### config.mk
export PLATFORM = asap7
export DESIGN_NAME = dla_feeder_config_dispatcher
export DESIGN_NICKNAME = d
export VERILOG_FILES = /design/src/rtl/dla_feeder_config_dispatch_pkg.sv /design/src/rtl/dla_feeder_config_dispatch_out_stage.sv /design/src/rtl/dla_feeder_config_dispatcher.sv
export SDC_FILE = /design/constraint.sdc
export NUM_CORES = 1
export LEC_CHECK = 0
export BUFFER_PORTS_ARGS = -buffer_cell BUFx4_ASAP7_75t_R
export CORE_UTILIZATION = 55
export CORNER = WC
export DETAILED_ROUTE_END_ITERATION = 8
export PLACE_DENSITY = 0.79
export SYNTH_ARGS = -nofsm -noshare
export SYNTH_HDL_FRONTEND = slang
export SYNTH_SLANG_ARGS = --single-unit
export TNS_END_PERCENT = 100
### constraint.sdc
# times in ps, capacitances in fF
create_clock -name clk -period 770 [get_ports clk]
set_clock_uncertainty 5 [all_clocks]
set_input_delay 231 -clock clk [delete_from_list [all_inputs] [get_ports clk]]
set_output_delay 231 -clock clk [all_outputs]
set_load 5 [all_outputs]
### src/rtl/dla_feeder_config_dispatch_pkg.sv
`default_nettype none
// ============================================================================
// Module   : dla_feeder_config_dispatch_pkg
// Purpose  : Shared types, destination IDs and header decode for the input
//            feeder config dispatcher.
// Revision : 1.0  initial release
// ============================================================================
package dla_feeder_config_dispatch_pkg;

    // Packet parser states
    typedef enum logic [1:0] {
        ST_HEADER  = 2'd0,
        ST_PAYLOAD = 2'd1,
        ST_DRAIN   = 2'd2
    } state_e;

    // Error codes reported on o_error_code
    typedef enum logic [1:0] {
        ERR_NONE     = 2'd0,
        ERR_ZERO_LEN = 2'd1,
        ERR_BAD_DEST = 2'd2
    } err_code_e;

    // Destination channel IDs
    localparam int unsigned DEST_MUX    = 0;
    localparam int unsigned DEST_WRITER = 1;
    localparam int unsigned DEST_IN     = 2;
    localparam int unsigned DEST_READER = 3;
    localparam int unsigned DEST_OUT    = 4;

    // Decoded header fields, sized generously; callers truncate to their widths
    typedef struct packed {
        logic [7:0]  dest;
        logic [31:0] len;
    } hdr_t;

    // Extract length from the low bits and destination from the field above it;
    // everything above the destination field is ignored.
    function automatic hdr_t decode_header(input logic [63:0] hdr,
                                           input int unsigned len_w,
                                           input int unsigned dest_w);
        hdr_t        r;
        logic [63:0] len_mask;
        logic [63:0] dest_mask;
        len_mask  = (64'd1 << len_w) - 64'd1;
        dest_mask = (64'd1 << dest_w) - 64'd1;
        r.len     = 32'(hdr & len_mask);
        r.dest    = 8'((hdr >> len_w) & dest_mask);
        return r;
    endfunction

endpackage : dla_feeder_config_dispatch_pkg
`default_nettype wire

### src/rtl/dla_feeder_config_dispatch_out_stage.sv
`default_nettype none
// ============================================================================
// Module   : dla_feeder_config_dispatch_out_stage
// Purpose  : Single-entry registered output holding one payload word with a
//            destination tag, fanned out as a one-hot valid vector.
// Revision : 1.0  initial release
// ============================================================================
module dla_feeder_config_dispatch_out_stage #(
    parameter int CONFIG_WIDTH = 32,
    parameter int NUM_DEST     = 5,
    parameter int SEL_WIDTH    = 3
) (
    input  logic                    clk,
    input  logic                    i_sclr,
    input  logic                    i_load,
    input  logic [CONFIG_WIDTH-1:0] i_load_data,
    input  logic [SEL_WIDTH-1:0]    i_load_dest,
    input  logic [NUM_DEST-1:0]     i_dest_ready,
    output logic [CONFIG_WIDTH-1:0] o_dest_data,
    output logic [NUM_DEST-1:0]     o_dest_valid,
    output logic                    o_valid,
    output logic                    o_can_accept
);

    logic                    valid_q;
    logic [SEL_WIDTH-1:0]    dest_q;
    logic [CONFIG_WIDTH-1:0] data_q;
    logic                    w_handshake;

    // Only the addressed channel's ready can complete the handshake
    assign w_handshake  = |(o_dest_valid & i_dest_ready);
    assign o_can_accept = !valid_q || w_handshake;
    assign o_valid      = valid_q;
    assign o_dest_data  = data_q;

    generate
        for (genvar k = 0; k < NUM_DEST; k++) begin : g_fanout
            assign o_dest_valid[k] = valid_q && (dest_q == SEL_WIDTH'(k));
        end
    endgenerate

    // Load takes priority over draining so a same-cycle reload keeps the stage full
    always_ff @(posedge clk) begin
        if (i_sclr) begin
            valid_q <= 1'b0;
            dest_q  <= '0;
            data_q  <= '0;
        end else if (i_load) begin
            valid_q <= 1'b1;
            dest_q  <= i_load_dest;
            data_q  <= i_load_data;
        end else if (w_handshake) begin
            valid_q <= 1'b0;
        end
    end

endmodule : dla_feeder_config_dispatch_out_stage
`default_nettype wire

### src/rtl/dla_feeder_config_dispatcher.sv
`default_nettype none
// ============================================================================
// Module   : dla_feeder_config_dispatcher
// Purpose  : Splits a serial header+payload config stream into the five
//            input-feeder config channels (mux, writer, in, reader, out).
// Revision : 1.0  initial release
// ============================================================================
module dla_feeder_config_dispatcher
    import dla_feeder_config_dispatch_pkg::*;
#(
    parameter int CONFIG_WIDTH = 32,
    parameter int NUM_DEST     = 5,
    parameter int LEN_WIDTH    = 16,
    parameter int DEST_WIDTH   = 3
) (
    input  logic                    clk,
    input  logic                    i_sclr,
    input  logic [CONFIG_WIDTH-1:0] i_config_data,
    input  logic                    i_config_valid,
    output logic                    o_config_ready,
    output logic [CONFIG_WIDTH-1:0] o_dest_data,
    output logic [NUM_DEST-1:0]     o_dest_valid,
    input  logic [NUM_DEST-1:0]     i_dest_ready,
    output logic                    o_busy,
    output logic                    o_error,
    output logic [1:0]              o_error_code,
    input  logic                    i_error_clear
);

    localparam logic [7:0] C_NUM_DEST = 8'(NUM_DEST);

    state_e                 state_q, state_d;
    logic [LEN_WIDTH-1:0]   cnt_q, cnt_d;
    logic [DEST_WIDTH-1:0]  sel_q, sel_d;
    logic                   error_q;
    err_code_e              err_code_q;

    hdr_t                   w_hdr;
    logic [LEN_WIDTH-1:0]   w_hdr_len;
    logic [DEST_WIDTH-1:0]  w_hdr_dest;
    logic                   w_len_zero;
    logic                   w_dest_bad;
    logic                   w_accept;
    logic                   w_load;
    logic                   w_stage_can_accept;
    logic                   w_stage_valid;
    logic                   w_err_set;
    err_code_e              w_err_code;

    assign w_hdr      = decode_header(64'(i_config_data), LEN_WIDTH, DEST_WIDTH);
    assign w_hdr_len  = LEN_WIDTH'(w_hdr.len);
    assign w_hdr_dest = DEST_WIDTH'(w_hdr.dest);
    assign w_len_zero = (w_hdr.len == 32'd0);
    assign w_dest_bad = (w_hdr.dest >= C_NUM_DEST);

    // Only payload words can be back-pressured; headers and drained words always flow
    assign o_config_ready = (state_q == ST_PAYLOAD) ? w_stage_can_accept : 1'b1;
    assign w_accept       = i_config_valid && o_config_ready;
    assign o_busy         = (state_q != ST_HEADER) || w_stage_valid;
    assign o_error        = error_q;
    assign o_error_code   = err_code_q;

    // Next-state decode of the packet parser
    always_comb begin
        state_d    = state_q;
        cnt_d      = cnt_q;
        sel_d      = sel_q;
        w_load     = 1'b0;
        w_err_set  = 1'b0;
        w_err_code = ERR_NONE;
        case (state_q)
            ST_HEADER: begin
                if (w_accept) begin
                    if (w_len_zero) begin
                        w_err_set  = 1'b1;
                        w_err_code = ERR_ZERO_LEN;
                    end else if (w_dest_bad) begin
                        w_err_set  = 1'b1;
                        w_err_code = ERR_BAD_DEST;
                        cnt_d      = w_hdr_len;
                        state_d    = ST_DRAIN;
                    end else begin
                        cnt_d   = w_hdr_len;
                        sel_d   = w_hdr_dest;
                        state_d = ST_PAYLOAD;
                    end
                end
            end
            ST_PAYLOAD: begin
                if (w_accept) begin
                    w_load = 1'b1;
                    cnt_d  = cnt_q - LEN_WIDTH'(1);
                    if (cnt_q == LEN_WIDTH'(1)) begin
                        state_d = ST_HEADER;
                    end
                end
            end
            ST_DRAIN: begin
                if (w_accept) begin
                    cnt_d = cnt_q - LEN_WIDTH'(1);
                    if (cnt_q == LEN_WIDTH'(1)) begin
                        state_d = ST_HEADER;
                    end
                end
            end
            default: state_d = ST_HEADER;
        endcase
    end

    // Parser state, remaining-length counter and latched destination
    always_ff @(posedge clk) begin
        if (i_sclr) begin
            state_q <= ST_HEADER;
            cnt_q   <= '0;
            sel_q   <= '0;
        end else begin
            state_q <= state_d;
            cnt_q   <= cnt_d;
            sel_q   <= sel_d;
        end
    end

    // Sticky error keeps only the first code; a clear beats a simultaneous new error
    always_ff @(posedge clk) begin
        if (i_sclr || i_error_clear) begin
            error_q    <= 1'b0;
            err_code_q <= ERR_NONE;
        end else if (w_err_set && !error_q) begin
            error_q    <= 1'b1;
            err_code_q <= w_err_code;
        end
    end

    dla_feeder_config_dispatch_out_stage #(
        .CONFIG_WIDTH (CONFIG_WIDTH),
        .NUM_DEST     (NUM_DEST),
        .SEL_WIDTH    (DEST_WIDTH)
    ) u_out_stage (
        .clk          (clk),
        .i_sclr       (i_sclr),
        .i_load       (w_load),
        .i_load_data  (i_config_data),
        .i_load_dest  (sel_q),
        .i_dest_ready (i_dest_ready),
        .o_dest_data  (o_dest_data),
        .o_dest_valid (o_dest_valid),
        .o_valid      (w_stage_valid),
        .o_can_accept (w_stage_can_accept)
    );

    // A stalled sender must keep its word unchanged until accepted
    property p_hold_while_stalled;
        @(posedge clk) disable iff (i_sclr)
        (i_config_valid && !o_config_ready) |=> $stable(i_config_data);
    endproperty
    a_hold_while_stalled: assert property (p_hold_while_stalled);

endmodule : dla_feeder_config_dispatcher
`default_nettype wire
==> flow_summary.yaml, run 1 <==
clocking:
  clockBufferDepth: 2
  holdBufCountCts: 0
  ctsHtreeMaxLevel: 3
  postCtsSetupBuffers: 0
  post_cts_resized: 0
  worstSkewPairLatency_ps: 93
  numCtsBuffers: 9
  clockRootBuffer: "BUFx2"
  path_clk_slew_ps: 46
  cts_tree: "built"
  cts_sinks: 60
synthesis:
  syn-cell-area_um2: 48.4
  syn_inst: 402
  synthFlopType: "DFFHQNx1"
  synth_xor_area_frac: 0
  ys_types: 33
  synth_comb_area_leader: "compound AO/OA/AOI/OAI gates"
  seq_area_frac_synth: 0.361
  synth_compound_area_frac: 0.256
  ys_seq_elements: 60
  yosys.area_share.simple: 0.206
  yosys_warnings: 1
  syn_nets: 443
  synth_area_per_cell_um2: 0.120
  yosys.area_share.adder: 0
  async_reset_ff_frac: 0
die:
  start_util: 0.564
  die_w_um: 11.4
  row_count: 34
  die_h_um: 11.4
  core_um2: 85.8
  io_pins: 83
  die_area_um2: 130
sta:
  fin_crit_ps: 722
  max_slew_margin: 0.343
  tns_ps: 0
  worst_pin_slew_ps: 210
  rsz0062_at_grt: "false"
  setup_viol: 0
  slew_viol_final: 0
  clock.fmax_mhz: 1380
  hold_viol: 0
  post-route-period-util: 0.938
global_routing:
  grt_pass1_wl_um: 1460
  first_global_vias: 3275
  grt_overflow: 0
  grt_max_degree: 49
  grt_usage: 0.0873
detailed_routing:
  drcViolationCount: 0
  drtIter0Drc: 89
  wire_per_inst_um: 1.77
  viasPerCell: 6.94
  via_count: 3486
  drt-total-wl_um: 890
  firstDrtPassIters: 2
  antenna_left: 0
worst_setup_path:
  end_kind: "primary output"
  r2r_setup_slack_ps: 208
  cp.required_ps: 534
  critPathMaxFanout: 2
  start_kind: "input port"
  worst_ep_arrival_time_ps: 486
  path_class: "input port to primary output"
power:
  p_per_area_nw_per_um2: 3480
  vdd_drop_max_uv: 1100
  p_leak_uw: 0.762
finish:
  nNetsFinal: 470
  drive_above_1_share: 0.392
  syn2layout_area_growth_pct: 13.8
  final_area_um2: 55.1
  antennaDiodeCount: 0
hold_path:
  min_path_type: "flop to flop"
outcome:
  status: "completed"
place:
  finalWeightedCongestion: 0.539
  placed_area_um2: 53.2
  dp_hpwl_um: 632
  placement.io_buffers: 82
job:
  maxCapViolCount: 0
-- final timing paths --
kind,start,end,cells after the start
setup reg to reg,u_out_stage.o_valid,cnt_q[15],7
hold / removal,cnt_q[7],cnt_q[7],1
hold reg to reg,cnt_q[7],cnt_q[7],1
setup / recovery,i_dest_ready[0],o_config_ready,7
-- cells in the mapped netlist, types with 2 or more instances --
cell      instances  area [µm²]
AOI211x1          2       0.350
AOI221x1          3       0.612
BUFx12f           3       0.787
BUFx4             2       0.204
AND3x1           17        1.49
BUFx2            53        3.86
AND4x1           10        1.02
AO21x1           26        2.27
INVx1            56        2.45
NAND2x1          47        4.11
AOI21x1           7       0.816
NOR2x1           10       0.875
AND5x1            3       0.350
AO32x1           10        1.17
OA21x2            7       0.714
BUFx3            11       0.962
DFFHQNx1         60        17.5
OA211x2          42        4.90
OR2x2             3       0.262
AND2x2            8       0.700
OAI21x1           7       0.816
OR5x1             2       0.233
OR4x1             3       0.306
-- state kept, by name (all words and copies together) (netlist names) --
signal and flops:
u_out_stage.o_dest_data 32, u_out_stage.dest_q 3, u_out_stage.o_valid 1, state_q 2, o_error_code 2, cnt_q 16, sel_q 3, o_error 1
-- cell usage in the layout, fill, tap and decap left out, types with 8 or more instances in the layout --
cell type	count
AND2x2	8
BUFx2	13
NAND2x1	47
AND4x1	10
NOR2x1	10
OA211x2	42
BUFx4	82
AO32x1	10
INVx1	55
AO21x1	26
AND3x1	17
DFFHQNx1	60
-- cell type report --
cell class	count	area [µm²]
multi-input cells	215	22.4
clock buffers	15	1.81
clock inverters	1	0.0729
well taps	68	1.98
flip-flops and latches	60	17.5
fillers	461	30.7
repair buffers	87	8.88
inverters	56	2.46
-- worst max-delay path, cell delays in order --
cell and delay, ps:
BUFx4 34, AND2x2 29, AO21x1 33, AO221x1 56
NOR2x1 25, INVx1 25, BUFx4 52
-- metrics by stage --
stage                util  cells  power, µW  setup slack [ps]  hold slack, ps
floorplan               -    402        128              92.9            80.8
global placement    0.620    486        135              50.4            86.2
detailed placement  0.620    486        135              50.0            86.1
CTS                 0.642    502        192              48.5            86.9
global route        0.642    502        197              39.7            92.0
finish              0.642    502        192              47.9            86.9
-- routing by layer --
layer  GRT usage  wire [µm]
M7             0          0
M6             0          0
M5        0.0358         38
M4        0.0345         99
M3         0.162        406
M2         0.197        346
-- cell families after synthesis --
logic type / count (synthesis)
AOI/OAI and AO/OA: 108
buffers and inverters: 127
DFF: 60
and+or+nand+nor: 107
-- where the power goes --
group / total [µW] / internal, µW / leakage [µW] / switching, µW
combinational: 46.7 / 23.3 / 0.570 / 22.9
clock: 59.5 / 32.9 / 0.0326 / 26.6
sequential: 85.4 / 79.9 / 0.159 / 5.29
total: 192 / 136 / 0.762 / 54.8
(Power assumes the default switching activity.)
==> run 2: changes to the inputs <==
==> constraint.sdc (replaced) <==
# times in ps, capacitances in fF
create_clock -name clk -period 760 [get_ports clk]
set_clock_uncertainty 5 [all_clocks]
set_input_delay 228 -clock clk [delete_from_list [all_inputs] [get_ports clk]]
set_output_delay 228 -clock clk [all_outputs]
set_load 5 [all_outputs]
==> flow_summary.yaml, run 2 (synthesis results as in run 1) <==
clocking:
  worstSkewPairLatency_ps: 93
  holdBufCountCts: 0
  numCtsBuffers: 9
  clockBufferDepth: 2
  ctsHtreeMaxLevel: 3
  clockRootBuffer: "BUFx2"
  path_clk_slew_ps: 45
  postCtsSetupBuffers: 0
  cts_sinks: 60
  post_cts_resized: 0
  cts_tree: "built"
die:
  die_w_um: 11.4
  die_area_um2: 130
  die_h_um: 11.4
  row_count: 34
  io_pins: 83
  start_util: 0.564
  core_um2: 85.8
detailed_routing:
  viasPerCell: 6.83
  via_count: 3435
  firstDrtPassIters: 3
  antenna_left: 0
  drtIter0Drc: 86
  drcViolationCount: 0
  wire_per_inst_um: 1.79
  drt-total-wl_um: 900
sta:
  hold_viol: 0
  rsz0062_at_grt: "false"
  post-route-period-util: 0.942
  worst_pin_slew_ps: 194
  setup_viol: 0
  clock.fmax_mhz: 1400
  max_slew_margin: 0.394
  hold_ws_ps: 86.9
  fin_crit_ps: 716
  slew_viol_final: 0
  tns_ps: 0
global_routing:
  grt_max_degree: 31
  busiest_layer: "M2"
  gr-usage-m4: 0.0339
  gr-usage-m3: 0.165
  first_global_vias: 3288
  grt_overflow: 0
  grt_pass1_wl_um: 1470
  m2_usage: 0.197
  grt_usage: 0.0880
finish:
  syn2layout_area_growth_pct: 13.9
  final_cell_mix: "82 x BUFx4, 60 x DFFHQNx1, 55 x INVx1"
  utilization: 0.643
  antennaDiodeCount: 0
  drive_above_1_share: 0.393
  nNetsFinal: 471
  final_common_cell: "BUFx4"
  fillCellCount: 482
  largest_reg_flops: 32
  final_area_um2: 55.2
worst_setup_path:
  path_class: "input port to primary output"
  cp.required_ps: 527
  critPathTopFamily: "buffers and inverters"
  cp_common_cell: "BUFx4"
  end_kind: "primary output"
  slowest_stage: "AO221x1"
  worst-path-buf-inv: 3
  max_stage_delay_ps: 56
  start_kind: "input port"
  worst_ep_arrival_time_ps: 483
  path_cells: "BUFx4, AND2x2, AO21x1, AO221x1, NOR2x1, INVx1, BUFx4"
  rr_startpoint: "u_out_stage.o_valid"
  critPathMaxFanout: 2
  cp-startpoint: "i_dest_ready[0]"
place:
  finalWeightedCongestion: 0.543
  placement.io_buffers: 82
  placed_area_um2: 53.3
  dp_hpwl_um: 650
outcome:
  status: "completed"
hold_path:
  holdCritStartpoint: "cnt_q[7]"
  min_path_type: "flop to flop"
power:
  seqPwrFrac: 0.446
  comb_power_share: 0.245
  clkPwrFrac: 0.309
  swShare: 0.285
  p_int_uw: 138
  p_per_area_nw_per_um2: 3510
  vdd_drop_max_uv: 1060
  power.total_uw: 194
  power_switching_uw: 55.2
  p_leak_uw: 0.763
job:
  maxCapViolCount: 0
-- run 2: cell types whose count changed in the layout (fill, tap and decap cells not counted) --
cell	before	now
BUFx2	13	14
-- run 2: metal layers --
| metal | wire, µm | up-vias |
|---|---|---|
| M4 | 97 | 46 |
| M7 | 0 | - |
| M5 | 38 | 0 |
| M3 | 420 | 194 |
| M6 | 0 | 0 |
| M2 | 343 | 1811 |
| M1 | - | 1384 |
-- run 2: stage by stage --
step	cells	setup WS, ps
after floorplan	402	88.9
after global placement	487	46.3
after detailed placement	487	45.9
after CTS	503	44.0
after global routing	503	37.1
final	503	44.1
-- run 2: cell type report --
class,count,area (µm²),area share
Clock inverter,1,0.0729,0.00132
Clock buffer,15,1.81,0.0328
Timing Repair Buffer,88,8.95,0.162
Sequential cell,60,17.5,0.317
Multi-Input combinational cell,215,22.4,0.406
Inverter,56,2.46,0.0447
Tap cell,68,1.98,0.0360
-- run 2: final timing paths --
check,end,slack [ps],cells past startpoint
min reg2reg,cnt_q[7],87,1
min,cnt_q[7],87,1
max,o_config_ready,44,7
max reg2reg,cnt_q[15],201,7
-- run 2: power by group through the flow --
stage | clock network (µW) | registers (µW) | logic, µW
finish | 59.9 | 86.5 | 47.4
global route | 62.7 | 87.0 | 49.6
CTS | 60.6 | 86.5 | 47.4
detailed placement | 0 | 89.6 | 47.3
global placement | 0 | 89.5 | 46.9
floorplan | 0 | 88.2 | 41.8
